### config.mk
export PLATFORM = asap7
export DESIGN_NAME = pio_instr_receiver
export DESIGN_NICKNAME = d
export VERILOG_FILES = /design/src/rtl/pio_instr_receiver.sv
export SDC_FILE = /design/constraint.sdc
export NUM_CORES = 1
export LEC_CHECK = 0
export ABC_AREA = 1
export BUFFER_PORTS_ARGS = -buffer_cell BUFx4_ASAP7_75t_R
export CORE_UTILIZATION = 40
export CORNER = BC
export CTS_CLUSTER_SIZE = 30
export DETAILED_ROUTE_END_ITERATION = 8
export GPL_TIMING_DRIVEN = 1
export MAX_ROUTING_LAYER = M5
export SLEW_MARGIN = 15
export SYNTH_ARGS = -nofsm -noshare
export SYNTH_HDL_FRONTEND = slang
export SYNTH_SLANG_ARGS = --single-unit
### constraint.sdc
# times in ps, capacitances in fF
create_clock -name clk_clk -period 261 [get_ports clk_clk]
set_input_delay 26.1 -clock clk_clk [delete_from_list [all_inputs] [get_ports clk_clk]]
set_output_delay 26.1 -clock clk_clk [all_outputs]
set_load 3 [all_outputs]
### src/rtl/pio_instr_receiver.sv
// pio_instr_receiver: FPGA-side endpoint of the HPS instruction PIO channel.
// Detects the rising edge of the HPS strobe, latches the 29-bit instruction,
// and executes it as a single image-memory write, a single image-memory read,
// or a command dispatched to the processing core. Status goes back on
// pio_flags and read data on pio_rdata.
//
// Ports:
//   clk_clk, reset_reset_n         clock, asynchronous active-low reset
//   pio_enable, pio_instruct       HPS strobe (level) and instruction word
//                                  [2:0] op, [19:3] addr, [27:20] data, [28] rsvd
//   pio_flags                      [0] done, [1] busy, [2] error, [3] timeout
//   pio_rdata                      result of the last completed READ
//   mem_addr/mem_wdata/mem_we/mem_re/mem_rdata   image memory port
//   cmd_valid/cmd_ready/cmd_op/cmd_param/cmd_done processing-core command port
module pio_instr_receiver #(
  parameter int unsigned ADDR_W         = 17,
  parameter int unsigned DATA_W         = 8,
  parameter int unsigned MEM_DEPTH      = 76800,
  parameter int unsigned RD_LATENCY     = 2,
  parameter int unsigned TIMEOUT_CYCLES = 65535
) (
  input  logic              clk_clk,
  input  logic              reset_reset_n,
  input  logic              pio_enable,
  input  logic [28:0]       pio_instruct,
  output logic [3:0]        pio_flags,
  output logic [DATA_W-1:0] pio_rdata,
  output logic [ADDR_W-1:0] mem_addr,
  output logic [DATA_W-1:0] mem_wdata,
  output logic              mem_we,
  output logic              mem_re,
  input  logic [DATA_W-1:0] mem_rdata,
  output logic              cmd_valid,
  input  logic              cmd_ready,
  output logic [2:0]        cmd_op,
  output logic [DATA_W-1:0] cmd_param,
  input  logic              cmd_done
);

  localparam int unsigned INSTR_W   = 29;
  localparam int unsigned OP_W      = 3;
  localparam int unsigned F_ADDR_W  = 17;
  localparam int unsigned F_DATA_W  = 8;
  localparam int unsigned CNT_W     = 16;

  localparam logic [OP_W-1:0] OP_NOP   = 3'd0;
  localparam logic [OP_W-1:0] OP_WRITE = 3'd1;
  localparam logic [OP_W-1:0] OP_READ  = 3'd2;
  localparam logic [OP_W-1:0] OP_BAD   = 3'd7;

  // S_RESP is a one-cycle completion stage shared by every path, so that the
  // status flags are published one clock after the FSM reaches S_DONE.
  typedef enum logic [2:0] {
    S_IDLE   = 3'd0,
    S_DECODE = 3'd1,
    S_WR     = 3'd2,
    S_RD     = 3'd3,
    S_EXEC   = 3'd4,
    S_RESP   = 3'd5,
    S_DONE   = 3'd6
  } state_t;

  state_t state_q, state_d;

  logic                enable_q;
  logic [INSTR_W-1:0]  instr_q, instr_d;
  logic [CNT_W-1:0]    cnt_q, cnt_d;
  logic                acc_q, acc_d;
  logic                err_pend_q, err_pend_d;
  logic                to_pend_q, to_pend_d;
  logic                done_q, done_d;
  logic                busy_q, busy_d;
  logic                error_q, error_d;
  logic                timeout_q, timeout_d;
  logic [DATA_W-1:0]   rdata_q, rdata_d;
  logic [ADDR_W-1:0]   addr_q, addr_d;
  logic [DATA_W-1:0]   wdata_q, wdata_d;
  logic                we_q, we_d;
  logic                re_q, re_d;
  logic                cvalid_q, cvalid_d;
  logic [OP_W-1:0]     cop_q, cop_d;
  logic [DATA_W-1:0]   cparam_q, cparam_d;

  // Instruction fields of the latched word.
  logic [OP_W-1:0]     op_c;
  logic [F_ADDR_W-1:0] iaddr_c;
  logic [F_DATA_W-1:0] idata_c;
  logic                resv_c;

  assign op_c    = instr_q[2:0];
  assign iaddr_c = instr_q[19:3];
  assign idata_c = instr_q[27:20];
  assign resv_c  = instr_q[28];

  logic accept_c;
  logic hs_c;
  logic exec_done_c;
  logic exec_to_c;
  logic dec_err_c;

  assign accept_c    = (state_q == S_IDLE) && pio_enable && !enable_q;
  assign hs_c        = cvalid_q && cmd_ready;
  // cmd_done only counts once the command was accepted (possibly this cycle).
  assign exec_done_c = cmd_done && (acc_q || hs_c);
  assign exec_to_c   = (state_q == S_EXEC) && !exec_done_c &&
                       (cnt_q == CNT_W'(TIMEOUT_CYCLES - 1));
  assign dec_err_c   = resv_c || (op_c == OP_BAD) ||
                       (((op_c == OP_WRITE) || (op_c == OP_READ)) &&
                        (32'(iaddr_c) >= MEM_DEPTH));

  // State and all registered outputs.
  always_ff @(posedge clk_clk or negedge reset_reset_n) begin
    if (!reset_reset_n) begin
      state_q    <= S_IDLE;
      enable_q   <= 1'b0;
      instr_q    <= '0;
      cnt_q      <= '0;
      acc_q      <= 1'b0;
      err_pend_q <= 1'b0;
      to_pend_q  <= 1'b0;
      done_q     <= 1'b0;
      busy_q     <= 1'b0;
      error_q    <= 1'b0;
      timeout_q  <= 1'b0;
      rdata_q    <= '0;
      addr_q     <= '0;
      wdata_q    <= '0;
      we_q       <= 1'b0;
      re_q       <= 1'b0;
      cvalid_q   <= 1'b0;
      cop_q      <= '0;
      cparam_q   <= '0;
    end else begin
      state_q    <= state_d;
      enable_q   <= pio_enable;
      instr_q    <= instr_d;
      cnt_q      <= cnt_d;
      acc_q      <= acc_d;
      err_pend_q <= err_pend_d;
      to_pend_q  <= to_pend_d;
      done_q     <= done_d;
      busy_q     <= busy_d;
      error_q    <= error_d;
      timeout_q  <= timeout_d;
      rdata_q    <= rdata_d;
      addr_q     <= addr_d;
      wdata_q    <= wdata_d;
      we_q       <= we_d;
      re_q       <= re_d;
      cvalid_q   <= cvalid_d;
      cop_q      <= cop_d;
      cparam_q   <= cparam_d;
    end
  end

  // Next-state logic.
  always_comb begin
    state_d = state_q;
    case (state_q)
      S_IDLE: begin
        if (accept_c) state_d = S_DECODE;
      end
      S_DECODE: begin
        if (dec_err_c) begin
          state_d = S_RESP;
        end else begin
          case (op_c)
            OP_NOP:   state_d = S_RESP;
            OP_WRITE: state_d = S_WR;
            OP_READ:  state_d = S_RD;
            default:  state_d = S_EXEC;
          endcase
        end
      end
      S_WR: state_d = S_RESP;
      S_RD: begin
        if (cnt_q == CNT_W'(RD_LATENCY)) state_d = S_RESP;
      end
      S_EXEC: begin
        if (exec_done_c || exec_to_c) state_d = S_RESP;
      end
      S_RESP: state_d = S_DONE;
      S_DONE: begin
        if (!pio_enable) state_d = S_IDLE;
      end
      default: state_d = S_IDLE;
    endcase
  end

  // Output and datapath next values.
  always_comb begin
    instr_d    = instr_q;
    cnt_d      = cnt_q;
    acc_d      = acc_q;
    err_pend_d = err_pend_q;
    to_pend_d  = to_pend_q;
    done_d     = done_q;
    busy_d     = busy_q;
    error_d    = error_q;
    timeout_d  = timeout_q;
    rdata_d    = rdata_q;
    addr_d     = addr_q;
    wdata_d    = wdata_q;
    we_d       = 1'b0;
    re_d       = 1'b0;
    cop_d      = cop_q;
    cparam_d   = cparam_q;

    if (accept_c) begin
      instr_d    = pio_instruct;
      busy_d     = 1'b1;
      done_d     = 1'b0;
      error_d    = 1'b0;
      timeout_d  = 1'b0;
      err_pend_d = 1'b0;
      to_pend_d  = 1'b0;
    end

    // Counter restarts on every state change; it runs only in RD and EXEC.
    if (state_d != state_q) begin
      cnt_d = '0;
    end else if ((state_q == S_RD) || (state_q == S_EXEC)) begin
      cnt_d = cnt_q + CNT_W'(1);
    end

    if (state_q == S_DECODE) begin
      acc_d = 1'b0;
      if (dec_err_c) begin
        err_pend_d = 1'b1;
      end else if ((op_c == OP_WRITE) || (op_c == OP_READ)) begin
        addr_d  = ADDR_W'(iaddr_c);
        wdata_d = DATA_W'(idata_c);
      end
      if (state_d == S_EXEC) begin
        cop_d    = op_c;
        cparam_d = DATA_W'(idata_c);
      end
    end

    we_d = (state_d == S_WR);

    // Read strobe is issued on the second RD cycle; data is captured on the
    // RD_LATENCY-th clock after it.
    if (state_q == S_RD) begin
      re_d = (cnt_q == '0);
      if (cnt_q == CNT_W'(RD_LATENCY)) rdata_d = mem_rdata;
    end

    if (state_q == S_EXEC) begin
      acc_d = acc_q || hs_c;
      if (exec_to_c) begin
        to_pend_d  = 1'b1;
        err_pend_d = 1'b1;
      end
    end
    cvalid_d = (state_d == S_EXEC) && !acc_d;

    // Status is published together: busy falls as done and error rise.
    if (state_q == S_DONE) begin
      done_d    = 1'b1;
      busy_d    = 1'b0;
      error_d   = err_pend_q;
      timeout_d = to_pend_q;
    end
  end

  assign pio_flags = {timeout_q, error_q, busy_q, done_q};
  assign pio_rdata = rdata_q;
  assign mem_addr  = addr_q;
  assign mem_wdata = wdata_q;
  assign mem_we    = we_q;
  assign mem_re    = re_q;
  assign cmd_valid = cvalid_q;
  assign cmd_op    = cop_q;
  assign cmd_param = cparam_q;

endmodule

After elaboration in Yosys (flattened, before gate mapping). Cells that the tools add are included.

Flip-flop bits (word level): 103. Logic and storage cells: 87. Input bits: 42.

Mux-type cells: 26. Reduce and logical (&&, ||, !) cells: 25. Bitwise logic cells: 1. Add/sub/neg operators: 1. $lt $le $gt $ge: 1. Equality and inequality tests: 14.

Operators with widths (number): $mux W16 (2); $pmux W3 S7 (1); $ge A17 B17 Y1 const B (1); $mux W1 (17); $add A16 B1 Y16 const B (1); $eq A16 B16 Y1 const B (1); $eq A16 B2 Y1 const B (1); $logic_not A16 Y1 (1); $eq A3 B3 Y1 const B (5); $mux W3 (5); $eq A3 B2 Y1 const B (4); $pmux W3 S3 (1); $logic_and A1 B1 Y1 (8); $eq A3 B1 Y1 const B (2); $logic_not A3 Y1 (2); $logic_or A1 B1 Y1 (6); $reduce_and A2 Y1 (2); $reduce_bool A2 Y1 (2); $logic_not A1 Y1 (3); $ne A3 B3 Y1 (1); $reduce_and A3 Y1 (1); $not A1 Y1 (1).

Longest topological paths before layout. Gate-level depths: netlist of run 1.

Depth in word-level cells: 11. Gate-level depth with buffers: 14. Mapped depth without buffers: 12.

Worst setup path before layout of run 1. Ideal clock, no wire load.

Path kind: reg-to-reg. From: reg state_q[1]. To: reg cnt_q[10]. Required time: 245.8 ps. Stages on the path, launching flop included: 11. Slack: 23.4 ps. Data arrival time: 222.5 ps. Cell sequence: DFFASRHQNx1 -> BUFx6f -> INVx4 -> NAND2x2 -> NOR2x1 -> INVx1 -> OAI21x1 -> NOR2x1 -> XOR2x2 -> BUFx5 -> NOR3x2.

Longest elaborated chain between the ends: 8. Elaborated cells on any way between the ends: 21. Classes of those cells: eq/ne (7); mux (6); reduce/logical (8).

Ends and longest elaborated chain: from (decl) (RTL line 63) `state_t state_q, state_d;`; from (signal assigned) (RTL line 134) `state_q <= state_d;`; $eq A3 B3 Y1 (RTL line 105, 159, 222); $logic_and A1 B1 Y1 (2 in a row) (RTL line 105) `assign exec_to_c = (state_q == S_EXEC) && !exec_done_c &&`; $logic_or A1 B1 Y1 (RTL line 180) `if (exec_done_c || exec_to_c) state_d = S_RESP;`; $mux W3 (RTL line 180); $pmux W3 S7 (RTL line 159) `case (state_q)`; $ne A3 B3 Y1 (RTL line 220) `if (state_d != state_q) begin`; $mux W16 or $reduce_bool A2 Y1 (tied branches); to (signal assigned) (RTL line 137) `cnt_q <= cnt_d;`; to (decl) (RTL line 67) `logic [CNT_W-1:0] cnt_q, cnt_d;`.

Several ways; a longest one is shown, not always the timed one. A chain may end at the register's enable or synchronous reset.

Worst setup path after layout of run 1.
From: reg instr_q[0]. To: reg cnt_q[4].

Longest elaborated chain between the ends: 8. Elaborated cells on any way between the ends: 14. Classes of those cells: eq/ne (4); mux (4); reduce/logical (6).

Ends and longest elaborated chain: from (decl) (RTL line 66) `logic [INSTR_W-1:0] instr_q, instr_d;`; from (signal assigned) (RTL line 136) `instr_q <= instr_d;`; $eq A3 B1 Y1 or $eq A3 B2 Y1 (tied branches) (RTL line 108, 167); $logic_or A1 B1 Y1 (RTL line 108) `(((op_c == OP_WRITE) || (op_c == OP_READ)) &&`; $logic_and A1 B1 Y1 (RTL line 108); $logic_or A1 B1 Y1 (RTL line 107) `assign dec_err_c = resv_c || (op_c == OP_BAD) ||`; $mux W3 (*) (RTL line 164) `if (dec_err_c) begin`; $pmux W3 S7 (*) (RTL line 159); net state_d[0] (RTL line 63); $ne A3 B3 Y1 (*) (RTL line 220); $mux W16 or $reduce_bool A2 Y1 (tied branches).

The timed path passes the listed nets; every way through them passes the cells marked *.

==> results of run 1 <==
worst register-to-register path: stages, from the launching register on:
cell and delay, ps:
DFFASRHQNx1 60, AND2x2 29, NOR2x2 15, NAND2x1 10, OAI21x1 18, NAND2x1 16
NAND2x2 19, XOR2x1 22, NAND2x2 9, BUFx6f 23, NOR3x1 16
cells in the final DEF, fill, tap and decap left out, drive strengths merged, types with 2 or more instances in the layout:
master / instances
CKINVDC: 4
NAND2: 48
NOR2: 96
INV: 96
DFFASRHQN: 103
XNOR2: 4
AO21: 67
OAI21: 23
NAND3: 17
XOR2: 11
BUF: 199
TIEHI: 103
AND2: 7
AND3: 3
AOI21: 8
NOR3: 21
AO32: 3
OR3: 2
state kept, by name (all words and copies together) (netlist names), 3 cells and up:
| register | cells |
|---|---|
| mem_addr | 17 |
| state_q | 3 |
| instr_q | 29 |
| cmd_param | 8 |
| mem_wdata | 8 |
| cnt_q | 16 |
| pio_rdata | 8 |
| cmd_op | 3 |
how the worst max path moves through the flow:
stage                     startpoint           end  depth (start not counted)
after floorplan           state_q[1]     cnt_q[10]                         10
after global placement    state_q[2]      cnt_q[4]                         11
after detailed placement  state_q[2]  cmd_param[7]                         12
after CTS                 state_q[2]  cmd_param[7]                         12
after global routing      state_q[1]  cmd_param[6]                         12
final                     instr_q[0]      cnt_q[4]                         10
repair_timing:
action                                  4_1_cts  5_1_grt
setup buffers                                 0        2
endpoints found under the setup margin        0       21
hold endpoints to repair                     46       16
hold buffers                                 59       14
per-stage QoR:
| step | area, µm² | hold slack [ps] | setup WS (ps) |
|---|---|---|---|
| floorplan | 84.74 | 9.197 | 23.37 |
| global placement | 97.34 | 35.40 | 10.27 |
| detailed placement | 97.34 | 35.64 | 11.85 |
| CTS | 104.2 | 0.1253 | 6.888 |
| global route | 105.5 | 0.06984 | 4.280 |
| finish | 105.5 | 3.000 | 9.143 |
cell type report:
type	count	area [µm²]	share of cell area
Tap cell	104	3.033	0.02874
Timing Repair Buffer	190	17.42	0.1651
Sequential cell	103	39.05	0.3700
Tie cell	103	4.505	0.04270
Multi-Input combinational cell	317	34.80	0.3298
Clock buffer	9	0.9185	0.008705
Clock inverter	7	1.648	0.01561
Inverter	93	4.141	0.03924
cells by family after synthesis:
kind of cell | after synthesis
DFF | 103
xor gates and xnor gates | 15
and+or+nand+nor | 197
buffers and inverters | 119
AOI/OAI and AO/OA | 105
other | 1
power groups by stage:
stage	logic (µW)	registers, µW	clock network (µW)
2_1_floorplan	1240	934	0
3_3_place_gp	1540	963	0
3_5_place_dp	1560	966	0
4_1_cts	1580	950	361
5_1_grt	1680	947	378
6_report	1600	934	354
layer usage:
metal  global-route usage  routed length [µm]  up-vias
M4                0.01927                  92       66
M2                 0.1710                 615     2965
M5                0.02684                  60        0
M3                 0.1461                 766      215
M7                      -                   0        -
M1                      -                   -     2106
M6                      -                   0        0
==> out/qor.yml, run 1 <==
run_status:
  status: "complete, no violations"
detailed_routing:
  postRouteAntennaNets: 0
  dr.pass1.iters: 2
  vias: 5352
  drt-total-wl_um: 1535
  routedWlPerCell_um: 1.658
  routed_via_density: 5.780
  drtIter0Drc: 123
  drcViolationCount: 0
clock_tree:
  cts_buffers: 9
  cts_tree: "built"
  cts_buffer_depth: 2
  htree_levels: 3
  cts_sinks: 103
  clk_latency_ps: 52
  cts_root_buf: "BUFx4"
  clk_transition_reported_paths_ps: 27
  ctsResizeCount: 0
timing:
  fmax_mhz: 3971
  clock_skew_ps: 4.892
  rsz0062_at_grt: "false"
  setup_tns_ps: 0
  fin_crit_ps: 251.9
  period_share: 0.9650
  slew_headroom: 0.4288
  drv_slew: 0
  worst_pin_slew_ps: 182.8
  hold_viol: 0
  setup_viol: 0
finish:
  drive_above_1_share: 0.3054
  fin_nets: 859
  final_util: 0.5332
  layout.cells.non_filler: 926
  area_growth_pct: 31.44
  fill_cells: 1024
  antennaDiodeCount: 0
logic_synthesis:
  synth_area_leaders: "DFFASRHQNx1 49%, NOR2x1 10%, AO21x1 7.3%"
  synthFlopType: "DFFASRHQNx1"
  syn_area_um2: 80.28
  synthArstFlopShare: 1.000
  synth_compound_area_frac: 0.1290
  synth_common_cells: "103 x DFFASRHQNx1, 93 x NOR2x1, 90 x INVx1, 67 x AO21x1, 43 x NAND2x1"
  synth-simple-area-share: 0.2737
  synth_comb_area_leader: "simple AND/OR/NAND/NOR gates"
  synth_top_area_cell: "DFFASRHQNx1"
  ys_seq_area_frac: 0.4864
  synth_warnings: 1
  synth.avg_cell_area_um2: 0.1487
  synth_xor_area_frac: 0.03015
  synth_cells: 540
  synthAdderAreaFrac: 0
  synth_most_common_cell: "DFFASRHQNx1"
  yosysTopAreaCellShare: 0.4864
  yosysUniqueCellTypes: 36
  synth-seq-cells: 103
place:
  numPortBuffers: 92
  dpl.hpwl_um: 1135
  dp.cells: 835
  gp_congestion: 0.5793
worst_setup_path:
  path_delay_family: "simple AND/OR/NAND/NOR gates"
  cp_data_required_time_ps: 298
  start_kind: "flip-flop"
  crit_chain: "AND2x2 -> NOR2x2 -> NAND2x1 -> OAI21x1 -> NAND2x1 -> NAND2x2 -> XOR2x1 -> NAND2x2 -> BUFx6f -> NOR3x1"
  cp_slowest_cell: "DFFASRHQNx1"
  r2r-start: "instr_q[0]"
  path_class: "flip-flop to flip-flop"
  cp_max_fo: 12
  r2r_cells: 10
  endpoint_kind: "flip-flop"
  r2r_slack_ps: 9
  critical_path_buf_inv_count: 1
  cpPeakStageDelay_ps: 60
  reg2reg_to: "cnt_q[4]"
  worstPathArrival_ps: 289
grt:
  overflow: 0
  grt_pass1_vias: 5248
  grtUsageTotal: 0.09633
  grt_pass1_wl_um: 2524
  grt_start_max_net_pins: 69
die:
  dieArea_um2: 261.3
  rows: 52
  core_area_um2: 197.9
  fp.dieW_um: 16.17
  io_pins: 93
  start_util: 0.4057
  die_h_um: 16.17
pwr:
  p_int_uw: 1539
  power_frac_clock: 0.123
  seqPwrFrac: 0.323
  swShare: 0.4677
  comb_power_share: 0.554
  leakagePower_uw: 0.04859
  p_sw_uw: 1352
  pwr_density_cell_nw_per_um2: 27410
  power.total_uw: 2892
  ir_drop_uv: 10540
run:
  maxCapViolations: 0
hold_path:
  hold-path-cell-count: 3
  holdCritPathClass: "input pin to flip-flop"
  min_to: "instr_q[17]"
  worstHoldStart: "pio_instruct[17]"
Power figures use the tool's default switching activity.
==> run 2, diff against run 1 <==
--- a/config.mk
+++ b/config.mk
@@ -7,12 +7,14 @@
 export LEC_CHECK = 0
 export ABC_AREA = 1
 export BUFFER_PORTS_ARGS = -buffer_cell BUFx4_ASAP7_75t_R
+export CORE_ASPECT_RATIO = 0.7
 export CORE_UTILIZATION = 40
 export CORNER = BC
 export CTS_CLUSTER_SIZE = 30
 export DETAILED_ROUTE_END_ITERATION = 8
 export GPL_TIMING_DRIVEN = 1
 export MAX_ROUTING_LAYER = M5
+export PLACE_DENSITY = 0.58
 export SLEW_MARGIN = 15
 export SYNTH_ARGS = -nofsm -noshare
 export SYNTH_HDL_FRONTEND = slang
==> out/qor.yml, run 2 (synthesis gave the netlist of run 1 again) <==
detailed_routing:
  routedWlPerCell_um: 1.657
  vias: 5263
  drtIter0Drc: 123
  routed_via_density: 5.887
  wl_m4_um: 112
  drcViolationCount: 0
  drt-total-wl_um: 1481
  dr.pass1.iters: 3
  postRouteAntennaNets: 0
  wl_m2_um: 678
  dr_wl_m3_um: 646
grt:
  grt_pass1_vias: 4945
  grtUsageTotal: 0.09439
  grt_pass1_wl_um: 2462
  overflow: 0
  grt_start_max_net_pins: 66
worst_setup_path:
  worstPathArrival_ps: 285
  start_kind: "flip-flop"
  endpoint_kind: "flip-flop"
  cp_max_fo: 12
  path_class: "flip-flop to flip-flop"
  cp_data_required_time_ps: 298
timing:
  rsz0062_at_grt: "false"
  setup_viol: 0
  period_share: 0.9520
  drv_slew: 0
  slew_headroom: 0.2903
  hold_viol: 0
  worst_pin_slew_ps: 227.1
  fmax_mhz: 4025
  setup_tns_ps: 0
  clock_skew_ps: 5.518
  fin_crit_ps: 248.5
clock_tree:
  cts_tree: "built"
  clk_transition_reported_paths_ps: 23
  htree_levels: 3
  cts_buffers: 9
  cts_root_buf: "BUFx4"
  cts_buffer_depth: 2
  clk_latency_ps: 53
  cts_sinks: 103
die:
  io_pins: 93
  core_area_um2: 196.2
  fp.dieW_um: 18.93
  die_h_um: 13.85
  start_util: 0.4091
  dieArea_um2: 262.2
  rows: 43
place:
  dpl.hpwl_um: 1106
  numPortBuffers: 92
  gp_congestion: 0.5853
  dpl_cell_area_um2: 96.49
finish:
  fin_nets: 845
  regMostFlops: "instr_q"
  most-common-layout-cells: "103 x DFFASRHQNx1, 103 x TIEHIx1, 101 x BUFx4"
  antennaDiodeCount: 0
  area_growth_pct: 28.61
  finalInstanceArea_um2: 103.2
  drive_above_1_share: 0.2946
  largest_register_ffs: 29
  fill_cells: 1035
pwr:
  pwr_density_cell_nw_per_um2: 27930
  leakagePower_uw: 0.04772
  ir_drop_uv: 8034
run_status:
  status: "complete, no violations"
run:
  maxCapViolations: 0
hold_path:
  holdCritPathClass: "input pin to asynchronous set/reset pin"
run 2: changes by cell type in the layout (fill, tap and decap cells not counted), sizes merged:
cell and change:
INV +1, CKINVDC -3, BUF -12
run 2: area by class of cell:
cell class | count | area (µm²) | share of cell area
multi-input cells | 317 | 34.80 | 0.3371
clock buffers | 11 | 1.327 | 0.01285
inverters | 93 | 4.155 | 0.04025
well taps | 86 | 2.508 | 0.02429
clock inverters | 5 | 0.7290 | 0.007061
repair buffers | 176 | 16.17 | 0.1566
tie cells | 103 | 4.505 | 0.04364
flip-flops and latches | 103 | 39.05 | 0.3782
run 2: per-stage QoR:
step,hold slack (ps),power (µW),worst slack (ps),instances,util
after floorplan,9.197,2170,23.37,642,-
after global placement,35.68,2511,17.78,814,0.4917
after detailed placement,35.71,2519,15.72,814,0.4917
after CTS,0.04296,2897,11.25,877,0.5197
after global routing,0.02735,3003,0.3899,894,0.5261
final,0.6630,2883,12.52,894,0.5261
run 2: power breakdown:
group,switching [µW],internal (µW)
Combinational,950,630
Clock,220,144
Sequential,149,790
run 2: path summary, 6_finish.rpt:
path / endpoint / slack, ps / startpoint / depth (start not counted)
max reg2reg: cmd_param[7] / 13 / state_q[0] / 12
min: pio_rdata[4] / 0.7 / reset_reset_n / 3
max in group asynchronous: instr_q[3] / 131 / reset_reset_n / 4
max: cmd_param[7] / 13 / state_q[0] / 12
min in group clk_clk: instr_q[6] / 3 / pio_instruct[6] / 3
min reg2reg: cmd_param[2] / 46 / cmd_param[2] / 3
run 2: routing by layer:
metal	GRT usage	part of all wire	vias up
M3	0.1255	0.44	241
M2	0.1852	0.46	2884
M1	-	-	2080
M5	0.02051	0.029	0
M6	-	0	0
M4	0.02703	0.076	58
M7	-	0	-
run 2: repair_timing:
action / CTS / global route
hold buffers: 47 / 16
hold endpoints to repair: 57 / 22
setup buffers: 0 / 1
setup endpoints to repair: 0 / 5
resized for setup: 0 / 1
run 2: critical path, stage by stage (launching register included):
cell	delay, ps
DFFASRHQNx1	65
BUFx3	24
NAND2x1	13
OAI21x1	13
NOR2x1	9
NAND2x1	13
NOR2x2	12
NAND2x2	15
NOR2x1	13
NAND2x1	9
BUFx3	25
OAI21x1	11
NAND2x1	11
==> run 3, diff against run 2 <==
--- a/config.mk
+++ b/config.mk
@@ -7,14 +7,17 @@
 export LEC_CHECK = 0
 export ABC_AREA = 1
 export BUFFER_PORTS_ARGS = -buffer_cell BUFx4_ASAP7_75t_R
+export CELL_PAD_IN_SITES_DETAIL_PLACEMENT = 0
+export CELL_PAD_IN_SITES_GLOBAL_PLACEMENT = 1
 export CORE_ASPECT_RATIO = 0.7
+export CORE_MARGIN = 0.5
 export CORE_UTILIZATION = 40
 export CORNER = BC
 export CTS_CLUSTER_SIZE = 30
 export DETAILED_ROUTE_END_ITERATION = 8
 export GPL_TIMING_DRIVEN = 1
 export MAX_ROUTING_LAYER = M5
-export PLACE_DENSITY = 0.58
+export PLACE_DENSITY = 0.69
 export SLEW_MARGIN = 15
 export SYNTH_ARGS = -nofsm -noshare
 export SYNTH_HDL_FRONTEND = slang
==> out/qor.yml, run 3 (synthesis gave the netlist of run 1 again) <==
worst_setup_path:
  cpMostUsedCell: "NAND2x2"
  cp_slowest_cell: "DFFASRHQNx1"
  cp_data_required_time_ps: 299
  cpPeakStageDelay_ps: 56
  start_kind: "flip-flop"
  worstPathArrival_ps: 289
  crit_chain: "INVx4 -> NOR2x2 -> NAND2x2 -> NOR2x1 -> NOR2x1 -> NAND2x1 -> NOR2x2 -> NAND2x2 -> XOR2x1 -> NAND2x2 -> BUFx3 -> NOR3x1"
  path_class: "flip-flop to flip-flop"
  cp_max_fo: 7
  endpoint_kind: "flip-flop"
timing:
  fin_ws_ps: 10.20
  setup_viol: 0
  clock_skew_ps: 4.150
  slew_headroom: 0.5791
  rsz0062_at_grt: "false"
  setup_tns_ps: 0
  period_share: 0.9609
  drv_slew: 0
  fin_crit_ps: 250.8
  fmax_mhz: 3987
  hold_viol: 0
  worst_pin_slew_ps: 134.7
die:
  rows: 43
  die_h_um: 12.85
  start_util: 0.4104
  core_area_um2: 195.6
  io_pins: 93
  dieArea_um2: 230.5
  fp.dieW_um: 17.93
grt:
  grtUsageTotal: 0.1082
  grt_pass1_vias: 4959
  grt_pass1_wl_um: 2435
  overflow: 0
  grt_start_max_net_pins: 51
place:
  dpl_cell_area_um2: 97.31
  place_ws_ps: 6.572
  dp.cells: 822
  gp_congestion: 0.5800
  numPortBuffers: 92
  dpl.hpwl_um: 1112
pwr:
  seqPwrFrac: 0.318
  pwr_density_cell_nw_per_um2: 28280
  comb_power_share: 0.559
  leakagePower_uw: 0.04894
  power_frac_clock: 0.123
  p_sw_uw: 1322
  ir_drop_uv: 9208
  power.total_uw: 2941
  p_int_uw: 1619
  swShare: 0.4496
finish:
  drive_above_1_share: 0.2972
  finalInstanceArea_um2: 104.0
  antennaDiodeCount: 0
  regMostFlops: "instr_q"
  fin_nets: 848
  area_growth_pct: 29.55
  most-common-layout-cells: "103 x DFFASRHQNx1, 103 x TIEHIx1, 101 x BUFx4"
  layout.cells.non_filler: 897
  largest_register_ffs: 29
  fill_cells: 1032
detailed_routing:
  dr.pass1.iters: 4
  drtIter0Drc: 110
  drt-total-wl_um: 1509
  routedWlPerCell_um: 1.682
  drcViolationCount: 0
  routed_via_density: 5.916
  vias: 5307
  postRouteAntennaNets: 0
clock_tree:
  cts_root_buf: "BUFx4"
  cts_sinks: 103
  clk_latency_ps: 51
  clk_transition_reported_paths_ps: 24
  htree_levels: 3
  cts_buffer_depth: 2
  cts_tree: "built"
  cts_buffers: 9
run_status:
  status: "complete, no violations"
run:
  maxCapViolations: 0
hold_path:
  holdCritPathClass: "input pin to flip-flop"
## run 3: changes by cell type in the layout (fill, tap and decap cells not counted), sizes merged
cell and delta:
BUF +4, INV -1
## run 3: stage by stage
| step | utilization | hold slack [ps] |
|---|---|---|
| 6_report | 0.5317 | 2.489 |
| 5_1_grt | 0.5317 | 0.004746 |
| 4_1_cts | 0.5236 | 0.07568 |
| 3_5_place_dp | 0.4975 | 36.49 |
| 3_3_place_gp | 0.4975 | 36.58 |
| 2_1_floorplan | - | 9.197 |
## run 3: timing repair
| item | in CTS | in global routing |
|---|---|---|
| setup buffers | 0 | 6 |
| endpoints found under the hold margin | 82 | 12 |
| resized for setup | 0 | 2 |
| setup endpoints to repair | 0 | 26 |
| hold buffers | 41 | 12 |
## run 3: power groups by stage
| stage | clock network, µW | registers, µW | logic, µW |
|---|---|---|---|
| 3_5_place_dp | 0 | 966 | 1580 |
| 3_3_place_gp | 0 | 964 | 1570 |
| 5_1_grt | 390 | 947 | 1720 |
| 2_1_floorplan | 0 | 934 | 1240 |
| 4_1_cts | 373 | 950 | 1600 |
| 6_report | 363 | 934 | 1640 |
## run 3: final timing paths
path	slack [ps]	start	cells past startpoint	endpoint
max reg2reg	10	state_q[1]	12	cnt_q[15]
min	2	mem_rdata[0]	3	pio_rdata[0]
min in group asynchronous	7	reset_reset_n	3	cnt_q[0]
min reg2reg	46	cmd_param[1]	3	cmd_param[1]
max in group asynchronous	179	reset_reset_n	4	instr_q[20]
max	10	state_q[1]	12	cnt_q[15]
## run 3: routing by layer
layer / vias to the layer above / track usage / wire length, µm
M4: 53 / 0.02753 / 122
M7: - / - / 0
M1: 2085 / - / -
M5: 0 / 0.02233 / 38
M6: 0 / - / 0
M3: 248 / 0.1430 / 654
M2: 2921 / 0.2199 / 694
## run 3: area by class of cell
cell class / instances / area [µm²] / share of cell area
repair buffers: 179 / 16.81 / 0.1616
flip-flops and latches: 103 / 39.05 / 0.3754
inverters: 93 / 4.155 / 0.03996
multi-input cells: 317 / 34.86 / 0.3352
clock inverters: 4 / 0.6124 / 0.005888
clock buffers: 12 / 1.502 / 0.01444
well taps: 86 / 2.508 / 0.02411
tie cells: 103 / 4.505 / 0.04332
## run 3: worst max-delay path, delay by kind of cell (launching register included)
kind	cells	cell delay (ps)
AND/OR/NAND/NOR	9	118
flip-flops	1	56
XOR/XNOR	1	21
buffers and inverters	2	40
